File: src/rtl/jzjpcc_alu_decode_reg_if.sv
// Decode-to-execute ALU control bundle: pipeline control and decode inputs
// toward the register stage, registered execute-side ALU controls back out.
interface jzjpcc_alu_decode_reg_if;
    logic        stall;
    logic        flush;
    logic        valid_decode;
    logic [31:0] instruction_decode;
    logic [31:0] pc_decode;
    logic [31:0] rs1Data_decode;
    logic [31:0] rs2Data_decode;

    logic [2:0]  aluOperation_execute;
    logic        aluMod_execute;
    logic [31:0] aluOperandA_execute;
    logic [31:0] aluOperandB_execute;
    logic [4:0]  rd_execute;
    logic        regWrite_execute;
    logic [31:0] pc_execute;
    logic        valid_execute;
    logic        illegal_execute;

    modport master (
        output stall, flush, valid_decode, instruction_decode, pc_decode,
               rs1Data_decode, rs2Data_decode,
        input  aluOperation_execute, aluMod_execute, aluOperandA_execute,
               aluOperandB_execute, rd_execute, regWrite_execute, pc_execute,
               valid_execute, illegal_execute
    );

    modport slave (
        input  stall, flush, valid_decode, instruction_decode, pc_decode,
               rs1Data_decode, rs2Data_decode,
        output aluOperation_execute, aluMod_execute, aluOperandA_execute,
               aluOperandB_execute, rd_execute, regWrite_execute, pc_execute,
               valid_execute, illegal_execute
    );
endinterface

File: src/rtl/jzjpcc_alu_decode_reg.sv
// RV32I decode of ALU controls and operands, registered into the execute stage
// with stall, flush and bubble handling.
module jzjpcc_alu_decode_reg #(
    parameter logic [31:0] RESET_PC = 32'h0000_0000
) (
    input logic                    clock,
    input logic                    reset_n,
    jzjpcc_alu_decode_reg_if.slave bus
);
    localparam int unsigned XLEN = 32;

    localparam logic [6:0] OPC_OP     = 7'b0110011;
    localparam logic [6:0] OPC_OP_IMM = 7'b0010011;
    localparam logic [6:0] OPC_LUI    = 7'b0110111;
    localparam logic [6:0] OPC_AUIPC  = 7'b0010111;
    localparam logic [6:0] OPC_JAL    = 7'b1101111;
    localparam logic [6:0] OPC_JALR   = 7'b1100111;
    localparam logic [6:0] F7_ZERO    = 7'b0000000;
    localparam logic [6:0] F7_ALT     = 7'b0100000;

    logic [6:0]      opcode;
    logic [2:0]      f3;
    logic [6:0]      f7;
    logic [4:0]      rd;
    logic [XLEN-1:0] imm_i;
    logic [XLEN-1:0] imm_u;

    logic [2:0]      op_c;
    logic            mod_c;
    logic [XLEN-1:0] a_c;
    logic [XLEN-1:0] b_c;
    logic            alu_class_c;
    logic            bad_enc_c;
    logic            illegal_c;
    logic            reg_write_c;

    assign opcode = bus.instruction_decode[6:0];
    assign f3     = bus.instruction_decode[14:12];
    assign f7     = bus.instruction_decode[31:25];
    assign rd     = bus.instruction_decode[11:7];
    assign imm_i  = {{(XLEN-12){bus.instruction_decode[31]}}, bus.instruction_decode[31:20]};
    assign imm_u  = {bus.instruction_decode[31:12], 12'b0};

    // Non-ALU opcodes fall through with rs1 / I-imm and no write-back.
    always_comb begin
        op_c        = 3'b000;
        mod_c       = 1'b0;
        a_c         = bus.rs1Data_decode;
        b_c         = imm_i;
        alu_class_c = 1'b0;
        bad_enc_c   = 1'b0;
        case (opcode)
            OPC_OP: begin
                alu_class_c = 1'b1;
                b_c         = bus.rs2Data_decode;
                op_c        = f3;
                if (f7 == F7_ALT && (f3 == 3'b000 || f3 == 3'b101)) begin
                    mod_c = 1'b1;
                end else if (f7 != F7_ZERO) begin
                    bad_enc_c = 1'b1;
                end
            end
            OPC_OP_IMM: begin
                alu_class_c = 1'b1;
                op_c        = f3;
                if (f3 == 3'b001) begin
                    bad_enc_c = (f7 != F7_ZERO);
                end else if (f3 == 3'b101) begin
                    if (f7 == F7_ALT) begin
                        mod_c = 1'b1;
                    end else if (f7 != F7_ZERO) begin
                        bad_enc_c = 1'b1;
                    end
                end
            end
            OPC_LUI: begin
                alu_class_c = 1'b1;
                a_c         = '0;
                b_c         = imm_u;
            end
            OPC_AUIPC: begin
                alu_class_c = 1'b1;
                a_c         = bus.pc_decode;
                b_c         = imm_u;
            end
            OPC_JAL, OPC_JALR: begin
                // Link address pc + 4 is produced by the ALU.
                alu_class_c = 1'b1;
                a_c         = bus.pc_decode;
                b_c         = XLEN'(4);
                bad_enc_c   = (opcode == OPC_JALR) && (f3 != 3'b000);
            end
            default: ;
        endcase
    end

    assign illegal_c   = bus.valid_decode & bad_enc_c;
    assign reg_write_c = bus.valid_decode & alu_class_c & ~bad_enc_c & (rd != 5'd0);

    // Flush beats stall; an invalid decode slot loads a bubble carrying its pc.
    always_ff @(posedge clock or negedge reset_n) begin
        if (!reset_n) begin
            bus.aluOperation_execute <= 3'b000;
            bus.aluMod_execute       <= 1'b0;
            bus.aluOperandA_execute  <= '0;
            bus.aluOperandB_execute  <= '0;
            bus.rd_execute           <= 5'd0;
            bus.regWrite_execute     <= 1'b0;
            bus.pc_execute           <= RESET_PC;
            bus.valid_execute        <= 1'b0;
            bus.illegal_execute      <= 1'b0;
        end else if (bus.flush || (!bus.stall && !bus.valid_decode)) begin
            bus.aluOperation_execute <= 3'b000;
            bus.aluMod_execute       <= 1'b0;
            bus.aluOperandA_execute  <= '0;
            bus.aluOperandB_execute  <= '0;
            bus.rd_execute           <= 5'd0;
            bus.regWrite_execute     <= 1'b0;
            bus.valid_execute        <= 1'b0;
            bus.illegal_execute      <= 1'b0;
            if (!bus.flush) begin
                bus.pc_execute <= bus.pc_decode;
            end
        end else if (!bus.stall) begin
            bus.aluOperation_execute <= op_c;
            bus.aluMod_execute       <= mod_c;
            bus.aluOperandA_execute  <= a_c;
            bus.aluOperandB_execute  <= b_c;
            bus.rd_execute           <= rd;
            bus.regWrite_execute     <= reg_write_c;
            bus.pc_execute           <= bus.pc_decode;
            bus.valid_execute        <= 1'b1;
            bus.illegal_execute      <= illegal_c;
        end
    end
endmodule
File: src/flat_wrapper.sv
// flat-port wrapper written by rule: the top's interface ports become plain ports
module jzjpcc_alu_decode_reg_flat 
#(
    parameter logic [31:0] RESET_PC = 32'h0000_0000
)
  (clock, reset_n, bus_stall, bus_flush, bus_valid_decode, bus_instruction_decode, bus_pc_decode, bus_rs1Data_decode, bus_rs2Data_decode, bus_aluOperation_execute, bus_aluMod_execute, bus_aluOperandA_execute, bus_aluOperandB_execute, bus_rd_execute, bus_regWrite_execute, bus_pc_execute, bus_valid_execute, bus_illegal_execute);
  jzjpcc_alu_decode_reg_if bus_i ();
  input logic clock;
  input logic reset_n;
  input wire logic [$bits(bus_i.stall)-1:0] bus_stall;
  input wire logic [$bits(bus_i.flush)-1:0] bus_flush;
  input wire logic [$bits(bus_i.valid_decode)-1:0] bus_valid_decode;
  input wire logic [$bits(bus_i.instruction_decode)-1:0] bus_instruction_decode;
  input wire logic [$bits(bus_i.pc_decode)-1:0] bus_pc_decode;
  input wire logic [$bits(bus_i.rs1Data_decode)-1:0] bus_rs1Data_decode;
  input wire logic [$bits(bus_i.rs2Data_decode)-1:0] bus_rs2Data_decode;
  output wire logic [$bits(bus_i.aluOperation_execute)-1:0] bus_aluOperation_execute;
  output wire logic [$bits(bus_i.aluMod_execute)-1:0] bus_aluMod_execute;
  output wire logic [$bits(bus_i.aluOperandA_execute)-1:0] bus_aluOperandA_execute;
  output wire logic [$bits(bus_i.aluOperandB_execute)-1:0] bus_aluOperandB_execute;
  output wire logic [$bits(bus_i.rd_execute)-1:0] bus_rd_execute;
  output wire logic [$bits(bus_i.regWrite_execute)-1:0] bus_regWrite_execute;
  output wire logic [$bits(bus_i.pc_execute)-1:0] bus_pc_execute;
  output wire logic [$bits(bus_i.valid_execute)-1:0] bus_valid_execute;
  output wire logic [$bits(bus_i.illegal_execute)-1:0] bus_illegal_execute;
  assign bus_i.stall = bus_stall;
  assign bus_i.flush = bus_flush;
  assign bus_i.valid_decode = bus_valid_decode;
  assign bus_i.instruction_decode = bus_instruction_decode;
  assign bus_i.pc_decode = bus_pc_decode;
  assign bus_i.rs1Data_decode = bus_rs1Data_decode;
  assign bus_i.rs2Data_decode = bus_rs2Data_decode;
  assign bus_aluOperation_execute = bus_i.aluOperation_execute;
  assign bus_aluMod_execute = bus_i.aluMod_execute;
  assign bus_aluOperandA_execute = bus_i.aluOperandA_execute;
  assign bus_aluOperandB_execute = bus_i.aluOperandB_execute;
  assign bus_rd_execute = bus_i.rd_execute;
  assign bus_regWrite_execute = bus_i.regWrite_execute;
  assign bus_pc_execute = bus_i.pc_execute;
  assign bus_valid_execute = bus_i.valid_execute;
  assign bus_illegal_execute = bus_i.illegal_execute;
  jzjpcc_alu_decode_reg #(.RESET_PC(RESET_PC)) u_core (.clock(clock), .reset_n(reset_n), .bus(bus_i));
endmodule
File: config.mk
export PLATFORM = ihp-sg13g2
export DESIGN_NAME = jzjpcc_alu_decode_reg_flat
export DESIGN_NICKNAME = d
export VERILOG_FILES = /design/src/rtl/jzjpcc_alu_decode_reg_if.sv /design/src/rtl/jzjpcc_alu_decode_reg.sv /design/src/flat_wrapper.sv
export SDC_FILE = /design/constraint.sdc
export NUM_CORES = 1
export LEC_CHECK = 0
export CORE_ASPECT_RATIO = 1.25
export CORE_MARGIN = 22
export CORE_UTILIZATION = 35
export DETAILED_ROUTE_END_ITERATION = 10
export DONT_BUFFER_PORTS = 1
export HOLD_SLACK_MARGIN = 0.08
export MAX_ROUTING_LAYER = Metal4
export PLACE_DENSITY = 0.56
export SLEW_MARGIN = 20
export SYNTH_ARGS = -nofsm -noshare
export SYNTH_HDL_FRONTEND = slang
export SYNTH_SLANG_ARGS = --single-unit
File: constraint.sdc
create_clock -name clock -period 1.9 [get_ports clock]
set_input_delay 0.095 -clock clock [delete_from_list [all_inputs] [get_ports clock]]
set_output_delay 0.095 -clock clock [all_outputs]
set_load 0.02 [all_outputs]
==> run metrics, run 1 <==
die width=185 microns; reg2reg setup slack=0.95 ns; yosys warns=1; cell taking the most area after synthesis=dfrbpq_1; slew margin rel.=82.3%; worst-path maximum fanout=7; Final min period=1.73 ns; Die Area=40500 sq um; Final Max Tran Viols=0; critical path arrival=1.91 ns; gpl congestion=0.784; PortBufs=0; fin nets=slightly below 800; Setup WS pre-CTS=roughly 0.49 ns; P_leak=0.880 uW; Ports=241; Residual DRC=0; Reg2Reg Depth=3; HP Class=input pin to register; Row Count=46; number of max-cap violations=0; Pwr Total=between 5000 and 6000 uW; sequential area share after synthesis=around three fifths; Die Ht=roughly 220 microns; CTS clock-pin slew for the worst setup and hold paths=0.03 ns; Clock Latency Late Sink=~0.29 ns; net load switching power=1000 uW; Post-Syn Area=8640 sq um; beginning of the critical path=bus_instruction_decode[0]; slowest cell on the critical path=dlygate4sd3_1; top-count cell post-synth=dfrbpq_1; fraction of layout cells with a size suffix above 1=4.17%; Design Area, Final=12200 sq um; kind of critical path=input pin to register; global-route wire length before repair=35800 microns; initial DRC count=~300; clock root buffer=buf_8; core area=24400 sq um; Sw Share=17.3%; highest clock rate=577 MHz; CTS sink cnt=108; Worst R2R Start=u_core.bus.aluOperandB_execute[4]$_DFFE_PN0P_; Vias/cell=a little under 7; Synth top area share=61.3%; H-tree depth=4; TritonCTS clock tree=built; PnR worst setup slack=0.167 ns; Synth area leaders=dfrbpq_1 61%, a22oi_1 11%, nand2_1 8.7%; worst r2r dst=u_core.bus.aluOperandB_execute[4]$_DFFE_PN0P_; gr usage total=11.4%; placed inst area=8700 sq um; Inserted Clock Buffers=17; Clock Skews=0 ns; Avg WL per Cell=42.1 microns; Worst-Margin Slew=0.443 ns; final worst-path cycle share=91.2%; status=complete, but fails checks; RSZ-0062 raised after global routing=no; pins over their fanout limit=3; Synth top cells by count=108 x dfrbpq_1, 103 x nand2_1, 89 x a22oi_1; # diodes=0; antenna violations before repair=0; PwrDens=474 nW/um^2; final hold violation count=0; FF+latch count, synth=108; failing checks=fanout limit; crit path to=u_core.bus.aluOperandB_execute[10]$_DFFE_PN0P_; Max rail drop VDD=between 6 and 7 mV; Post-Syn Instances=roughly 460; Top FF cell, synth=dfrbpq_1; Distinct cells, synth=26; tap cells=0; maximum clock insertion buffer count=2; Critical Path Source Type=input pin; drt pass-1 iters=4; Sequential Power Share=59.2%; Critical Path Stages=9; number of global-route vias before repair=4119; Avg Inst Size Synth=18.9 sq um; Clock power frac=33.2%; Post-Route WL=roughly 27000 microns; Post-Route Setup TNS=0 ns; worst path bufs/invs=4; endpoints failing setup=0; Int Pwr=4800 uW; CP cell instances=and2_1, nand3_1, buf_1, nor3_2, buf_1, nand3_1, dlygate4sd3_1, nand2_1, dlygate4sd3_1; Mapped Nets=a little under 600; largest net degree at the start of global routing=109; effective utilization at floorplan=about 35%; crit-path max cell delay=about 0.42 ns; CP endpoint kind=register; via count=4473; antenna viol nets, final=0; gr ovfl total=0; post-DP HPWL=18500 microns; Crit path max-delay family=buffers and inverters; WP data required=between 2 and 2.5 ns; Gate power share=7.6%; Area Growth Syn to Fin=41.7%
[metal layers]
metal	GRT usage, %	wire length [microns]	up-vias
Metal1	-	-	2075
Metal2	19.9	13400	2185
Metal3	13.6	12700	213
Metal4	0.0222	1240	0
Metal5	-	0	-
[power groups by stage]
stage / registers, uW / logic (uW) / clock network [uW]
2_1_floorplan: 3410 / 153 / 0
3_3_place_gp: 3460 / 179 / 0
3_5_place_dp: 3460 / 185 / 0
4_1_cts: 3430 / 304 / 1960
5_1_grt: 3450 / 472 / 2030
6_report: 3430 / 442 / 1930
[sequential cells by signal (all words and copies together), names as in the netlist, 3 cells and up]
name,count
u_core.bus.aluOperandA_execute,32
u_core.bus.aluOperandB_execute,32
u_core.bus.aluOperation_execute,3
u_core.bus.pc_execute,32
u_core.bus.rd_execute,5
[timing repair]
item,4_1_cts,5_1_grt
hold buffers,101,65
hold endpoints to repair,185,113
gates resized for setup,0,0
setup buffers,0,0
[worst reg2reg max path, stage by stage, from the launching register on]
cell	delay [ns]
dfrbpq_1	0.24
a22oi_1	0.13
nand2_1	0.08
dlygate4sd3_1	0.39
[cells in the final DEF, fill, tap and decap left out, types with 2 or more instances in the layout]
cell and count:
dlygate4sd3_1 164, dfrbpq_1 108, nand2_1 103, a22oi_1 89
inv_1 35, buf_1 35, mux2_1 34, buf_16 18
nand3_1 14, o21ai_1 6, nor2b_1 4, and2_1 3
nor2_1 3, nor3_1 3, a21oi_1 3, a21o_1 3
buf_8 3, nor2_2 2, and4_1 2, nor4_1 2
nor3_2 2, a221oi_1 2, nand4_1 2, or4_1 2
nand2b_1 2
[kinds of logic after synthesis]
kind of cell,count (synthesis),synth area share (%)
AND/OR/NAND/NOR,146,13.7
flip-flops,108,61.3
AO/OA/AOI/OAI,103,12.9
buffers and inverters,64,4.85
multiplexers,34,7.14
XOR/XNOR,1,0.168
[layout make-up]
type                    count  area [sq um]
clock buffers              17           749
multi-input cells         284          2930
flip-flops and latches    108          5290
inverters                  31           169
clock inverters             4          21.8
repair buffers            204          3080
fillers                  1271         12100
[metrics by stage]
step           hold slack (ns)  cells  utilization [%]
2_1_floorplan            0.192    456                -
3_3_place_gp             0.202    461             35.7
3_5_place_dp             0.207    461             35.7
4_1_cts                -0.0734    583             45.6
5_1_grt                 0.0578    648             50.2
6_report                0.0607    648             50.2
[how the worst min path moves through the flow]
stage                               start                                             end  slack (ns)  cells past startpoint
2_1_floorplan                     reset_n           u_core.bus.aluMod_execute$_DFFE_PN0P_        0.19                      0
3_3_place_gp        bus_rs2Data_decode[3]   u_core.bus.aluOperandB_execute[3]$_DFFE_PN0P_        0.20                      2
3_5_place_dp        bus_rs2Data_decode[3]   u_core.bus.aluOperandB_execute[3]$_DFFE_PN0P_        0.21                      2
4_1_cts                           reset_n  u_core.bus.aluOperandB_execute[20]$_DFFE_PN0P_       -0.07                      0
5_1_grt        bus_instruction_decode[26]  u_core.bus.aluOperandB_execute[26]$_DFFE_PN0P_        0.06                      4
6_report        bus_instruction_decode[2]  u_core.bus.aluOperandB_execute[26]$_DFFE_PN0P_        0.06                      4
Note: power is estimated with default switching activity, not from simulation.
==> run 2: changes to the inputs <==
==> constraint.sdc (replaced) <==
create_clock -name clock -period 1.6 [get_ports clock]
set_input_delay 0.08 -clock clock [delete_from_list [all_inputs] [get_ports clock]]
set_output_delay 0.08 -clock clock [all_outputs]
set_load 0.02 [all_outputs]
==> run 2 against run 1 <==
The flow still finishes with violations (fanout limit). Cell area about the same. Clock skew unchanged. Die area is the same. Sequential share of layout area about the same. Routed wire length fell by 0.21%. First-iteration DRC count is 4.7% higher. Total power is 18% higher. Sequential power up 19%. Register-to-register slack worse by 0.31 ns. Count of clock-buffer cells in the layout unchanged. Worst setup slack lost 0.049 ns. Global-route usage shrank 0.12 points. Critical path type unchanged. Largest power group unchanged.
==> run metrics, run 2 (synthesis results as in run 1) <==
setup bufs post-CTS=0 (unchanged); via count=4430 (was 4473); crit-path max cell delay=0.43 ns (was 0.42 ns); Hold Path Stages=4 (unchanged); drt pass-1 iters=5 (was 4); Ports=241 (unchanged); placed cell count=463 (was 461); Crit path top cell by count=nand3_1; tap cells=0 (unchanged); pins over their fanout limit=3 (unchanged); Residual DRC=0 (unchanged); Area Growth Syn to Fin=41.6% (was 41.7%); Reg2Reg Depth=3 (unchanged); P_leak=0.879 uW (was 0.880 uW); worst-path maximum fanout=7 (unchanged); Post-Route Setup TNS=0 ns (unchanged); fin nets=781 (was 779); Row Count=46 (unchanged); PortBufs=0 (unchanged); final hold violation count=0 (unchanged); Final Max Tran Viols=0 (unchanged); largest registers=u_core.bus.aluOperandA_execute (32), u_core.bus.aluOperandB_execute (32), u_core.bus.pc_execute (32) (unchanged); gr usage total=11.3% (was 11.4%); TritonCTS clock tree=built (unchanged); antenna violations before repair=0 (unchanged); Clock Skews=0 ns (unchanged); gr ovfl total=0 (unchanged); Worst-Margin Slew=0.333 ns (was 0.443 ns); CP endpoint kind=register (unchanged); clock root buffer=buf_8 (unchanged); initial DRC count=310 (was 296); global-route wire length before repair=35800 microns (about the same); Die Ht=220 microns (unchanged); die width=185 microns (unchanged); Die Area=40500 sq um (unchanged); core area=24400 sq um (unchanged); slowest cell on the critical path=dlygate4sd3_1 (unchanged); post-DP HPWL=18400 microns (was 18500 microns); commonest non-fill, non-tap cells in the layout=164 x dlygate4sd3_1, 108 x dfrbpq_1, 103 x nand2_1 (unchanged); critical path arrival=1.65 ns (was 1.91 ns); endpoints failing setup=0 (unchanged); CTS clock-pin slew for the worst setup and hold paths=0.03 ns (about the same); status=complete, but fails checks (unchanged); CTS sink cnt=108 (unchanged); fin cells=650 (was 648); antenna viol nets, final=0 (unchanged); fraction of layout cells with a size suffix above 1=4.15% (was 4.17%); # diodes=0 (unchanged); commonest non-fill, non-tap cell in the layout=dlygate4sd3_1 (unchanged); failing checks=fanout limit (unchanged); number of max-cap violations=0 (unchanged); final worst-path cycle share=92.6%; maximum clock insertion buffer count=2 (unchanged); slew margin rel.=86.7% (was 82.3%); largest net degree at the start of global routing=109 (unchanged); HP Class=input pin to register (unchanged); highest clock rate=675 MHz; Fillers=1277 (was 1271); PwrDens=562 nW/um^2 (was 474 nW/um^2); Avg WL per Cell=41.8 microns (was 42.1 microns); kind of critical path=input pin to register (unchanged); Vias/cell=6.82 (was 6.90); gpl congestion=0.780 (was 0.784); WP data required=1.77 ns (was 2.08 ns); RSZ-0062 raised after global routing=no (unchanged); CP cell instances=and2_1, nand3_1, nor3_2, buf_1, nand3_1, dlygate4sd3_1, nand2_1 (was and2_1, nand3_1, buf_1, nor3_2, buf_1, nand3_1, dlygate4sd3_1, nand2_1, dlygate4sd3_1); Post-Route WL=27200 microns (was 27300 microns); number of global-route vias before repair=4295 (was 4119); Clock Latency Late Sink=0.29 ns (about the same); H-tree depth=4 (unchanged); Critical Path Source Type=input pin (unchanged); effective utilization at floorplan=35.5% (unchanged); Inserted Clock Buffers=17 (unchanged); Max rail drop VDD=6.87 mV (about the same); Final min period=1.48 ns
run 2: through the flow:
stage               total power [uW]  utilization, %  hold slack, ns  cell area [sq um]  setup slack [ns]
floorplan                       4230               -           0.177               8640             0.638
global placement                4320            35.7           0.182               8690             0.374
detailed placement              4330            35.7           0.186               8690             0.299
CTS                             6750            45.6         -0.0979              11100             0.245
global route                    7070            50.2          0.0916              12200            0.0349
finish                          6880            50.2          0.0764              12200             0.118
run 2: repair_timing:
| item | CTS | global route |
|---|---|---|
| hold buffers | 101 | 65 |
| gates resized for setup | 0 | 0 |
| hold endpoints to repair | 216 | 118 |
run 2: path summary, 6_finish.rpt:
kind                                                             endpoint  slack (ns)                                           from
min                               u_core.bus.regWrite_execute$_DFFE_PN0P_        0.08                     bus_instruction_decode[29]
max in group asynchronous            u_core.bus.pc_execute[4]$_DFFE_PN0P_        0.92                                        reset_n
max reg2reg                          u_core.bus.rd_execute[2]$_DFFE_PN0P_        0.64           u_core.bus.rd_execute[2]$_DFFE_PN0P_
min in group asynchronous  u_core.bus.aluOperandA_execute[31]$_DFFE_PN0P_        0.45                                        reset_n
min reg2reg                 u_core.bus.aluOperandA_execute[3]$_DFFE_PN0P_        0.35  u_core.bus.aluOperandA_execute[3]$_DFFE_PN0P_
max                         u_core.bus.aluOperandB_execute[5]$_DFFE_PN0P_        0.12                      bus_instruction_decode[0]
run 2: routing by layer:
layer | GRT usage, % | vias to the layer above | wire length (microns)
Metal1 | - | 2081 | -
Metal3 | 13.6 | 191 | 12500
Metal4 | 0.466 | 0 | 1490
Metal2 | 19.1 | 2158 | 13200
Metal5 | - | - | 0
run 2: cell type report:
class                      count  area (sq um)  area share, %
sequential                   108          5290           43.3
timing repair buffer         206          3070           25.1
inverter                      31           169           1.38
multi-input combinational    284          2930           24.0
clock buffer                  17           749           6.13
clock inverter                 4          21.8          0.178
run 2: report_power, final:
part | total [uW] | internal [uW] | switching [uW]
Clock | 2280 | 1500 | 773
Combinational | 523 | 325 | 198
Sequential | 4080 | 3870 | 210
run 2: worst max-delay path, delay by kind of cell:
kind	cells	cell delay [ns]
simple gates	5	0.90
buf+inv	2	0.67
==> run 3: changes to the inputs <==
--- a/config.mk
+++ b/config.mk
@@ -5,7 +5,6 @@
 export SDC_FILE = /design/constraint.sdc
 export NUM_CORES = 1
 export LEC_CHECK = 0
-export CORE_ASPECT_RATIO = 1.25
 export CORE_MARGIN = 22
 export CORE_UTILIZATION = 35
 export DETAILED_ROUTE_END_ITERATION = 10
==> run 3 against run 2 <==
The flow finishes with violations (fanout limit, setup timing). Count of clock-buffer cells in the layout stayed put. Cell area is 0.73% higher. Fmax is 7.5% lower. Global-route usage hardly changed. Combinational power hardly changed. Non-clock buffer count is 7 higher. First-iteration DRC count is 9.0% lower. Cell count is 1.1% higher. Core utilization is 0.46 points higher. Critical path type unchanged. Largest power group unchanged.
==> run metrics, run 3 (synthesis results as in run 1) <==
status=complete, but fails checks (unchanged); failing checks=fanout limit, setup timing (was fanout limit); clock root buffer=buf_8 (unchanged); gr ovfl total=0 (unchanged); crit-path max cell delay=0.41 ns (was 0.43 ns); Pwr Total=6860 uW (was 6880 uW); # diodes=0 (unchanged); TritonCTS clock tree=built (unchanged); PortBufs=0 (unchanged); kind of critical path=input pin to register (unchanged); placed inst area=8690 sq um (about the same); gpl congestion=0.721 (was 0.780); Row Count=41 (was 46); core area=24300 sq um (was 24400 sq um); placed cell count=462 (was 463); slew margin rel.=86.6% (was 86.7%); fin nets=788 (was 781); Die Ht=201 microns (was 220 microns); Max rail drop VDD=34.0 mV (was 6.87 mV); effective utilization at floorplan=35.5% (about the same); CP endpoint kind=register (unchanged); Area Growth Syn to Fin=42.6% (was 41.6%); post-DP HPWL=18300 microns (was 18400 microns); worst path bufs/invs=4 (was 2); CTS sink cnt=108 (unchanged); Final Max Tran Viols=0 (unchanged); fraction of layout cells with a size suffix above 1=4.87% (was 4.15%); via count=4462 (was 4430); PnR worst setup slack=-0.00213 ns (was 0.118 ns); Avg WL per Cell=41.3 microns (was 41.8 microns); CP cell instances=and2_1, nand3_1, buf_4, nor3_2, buf_2, nand3_1, dlygate4sd3_1, nand2_1, dlygate4sd3_1 (was and2_1, nand3_1, nor3_2, buf_1, nand3_1, dlygate4sd3_1, nand2_1); drt pass-1 iters=4 (was 5); number of max-cap violations=0 (unchanged); slowest cell on the critical path=dlygate4sd3_1 (unchanged); global-route wire length before repair=34900 microns (was 35800 microns); Design Area, Final=12300 sq um (was 12200 sq um); tap cells=0 (unchanged); endpoints failing setup=1 (was 0); Worst-Margin Slew=0.337 ns (was 0.333 ns); Vias/cell=6.79 (was 6.82); commonest non-fill, non-tap cell in the layout=dlygate4sd3_1 (unchanged); Inserted Clock Buffers=17 (unchanged); H-tree depth=4 (unchanged); fin cells=657 (was 650); Residual DRC=0 (unchanged); P_leak=0.866 uW (was 0.879 uW); maximum clock insertion buffer count=2 (unchanged); worst-path maximum fanout=7 (unchanged); critical path arrival=1.78 ns (was 1.65 ns); number of global-route vias before repair=4100 (was 4295); Fillers=1296 (was 1277); Final min period=1.60 ns (was 1.48 ns); initial DRC count=282 (was 310); highest clock rate=624 MHz (was 675 MHz); WP data required=1.77 ns (about the same); Ports=241 (unchanged); pins over their fanout limit=3 (unchanged); Hold Slack=0.111 ns (was 0.0764 ns); largest registers=u_core.bus.aluOperandA_execute (32), u_core.bus.aluOperandB_execute (32), u_core.bus.pc_execute (32) (unchanged); CTS clock-pin slew for the worst setup and hold paths=0.03 ns (about the same); commonest non-fill, non-tap cells in the layout=166 x dlygate4sd3_1, 108 x dfrbpq_1, 103 x nand2_1 (was 164 x dlygate4sd3_1, 108 x dfrbpq_1, 103 x nand2_1); antenna viol nets, final=0 (unchanged); PwrDens=557 nW/um^2 (was 562 nW/um^2); Post-Route WL=27200 microns (about the same); Crit path max-delay family=buffers and inverters (was simple AND/OR/NAND/NOR gates); Clock Skews=0 ns (unchanged); largest net degree at the start of global routing=109 (unchanged); HP Class=input pin to register (unchanged); final worst-path cycle share=100% (was 92.6%); Die Area=40400 sq um (was 40500 sq um); antenna violations before repair=0 (unchanged); Clock Latency Late Sink=0.30 ns (was 0.29 ns); die width=201 microns (was 185 microns); Critical Path Source Type=input pin (unchanged); Setup WS pre-CTS=0.308 ns (was 0.299 ns); final hold violation count=0 (unchanged); gr usage total=11.3% (about the same)
[run 3: cell count changes in the layout (fill, tap and decap cells not counted), sizes merged]
cell / previous run / this run
buf: 59 / 64
dlygate4sd3: 164 / 166
[run 3: where the power goes]
| part | switching, uW | internal (uW) | total [uW] |
|---|---|---|---|
| logic | 197 | 326 | 523 |
| clock network | 760 | 1500 | 2270 |
| registers | 209 | 3870 | 4080 |
| total | 1170 | 5700 | 6860 |
[run 3: path summary, 6_finish.rpt]
| check | slack, ns | cells past startpoint | endpoint | start |
|---|---|---|---|---|
| worst min register to register | 0.35 | 2 | u_core.bus.aluOperandA_execute[20]$_DFFE_PN0P_ | u_core.bus.aluOperandA_execute[20]$_DFFE_PN0P_ |
| worst max-delay path | -0.002 | 9 | u_core.bus.aluOperandB_execute[9]$_DFFE_PN0P_ | bus_instruction_decode[0] |
| worst max register to register | 0.63 | 3 | u_core.bus.aluOperandB_execute[9]$_DFFE_PN0P_ | u_core.bus.aluOperandB_execute[9]$_DFFE_PN0P_ |
| worst min-delay path | 0.11 | 3 | u_core.bus.pc_execute[30]$_DFFE_PN0P_ | bus_stall |
| max in group asynchronous | 0.97 | 3 | u_core.bus.aluOperandA_execute[31]$_DFFE_PN0P_ | reset_n |
| min in group asynchronous | 0.49 | 2 | u_core.bus.aluOperandB_execute[16]$_DFFE_PN0P_ | reset_n |
[run 3: metrics by stage]
stage | util [%] | TNS (ns)
finish | 50.6 | -0.00213
global route | 50.6 | -0.134
CTS | 45.7 | 0
detailed placement | 35.7 | 0
global placement | 35.7 | 0
floorplan | - | 0
[run 3: area by class of cell]
type	count	area (sq um)	area share (%)
clock inverter	4	21.8	0.177
inverter	31	169	1.37
timing repair buffer	213	3160	25.6
multi-input combinational	284	2930	23.8
sequential	108	5290	42.9
clock buffer	17	749	6.08
[run 3: worst reg2reg max path, delay by kind of cell (launching register included)]
| family | cells | stage delay (ns) |
|---|---|---|
| flops | 1 | 0.23 |
| buf+inv | 1 | 0.41 |
| compound gates | 1 | 0.12 |
| simple gates | 1 | 0.09 |
[run 3: what timing repair did]
item	in CTS	in global routing
endpoints found under the hold margin	216	71
hold buffers	101	67
setup endpoints to repair	0	11
setup buffers	0	6
gates resized for setup	0	1
[run 3: layer usage]
metal	global-route usage (%)	routed length (microns)	vias to the layer above
Metal4	0.134	956	0
Metal3	13.3	12200	166
Metal5	-	0	-
Metal2	19.8	14000	2206
Metal1	-	-	2090
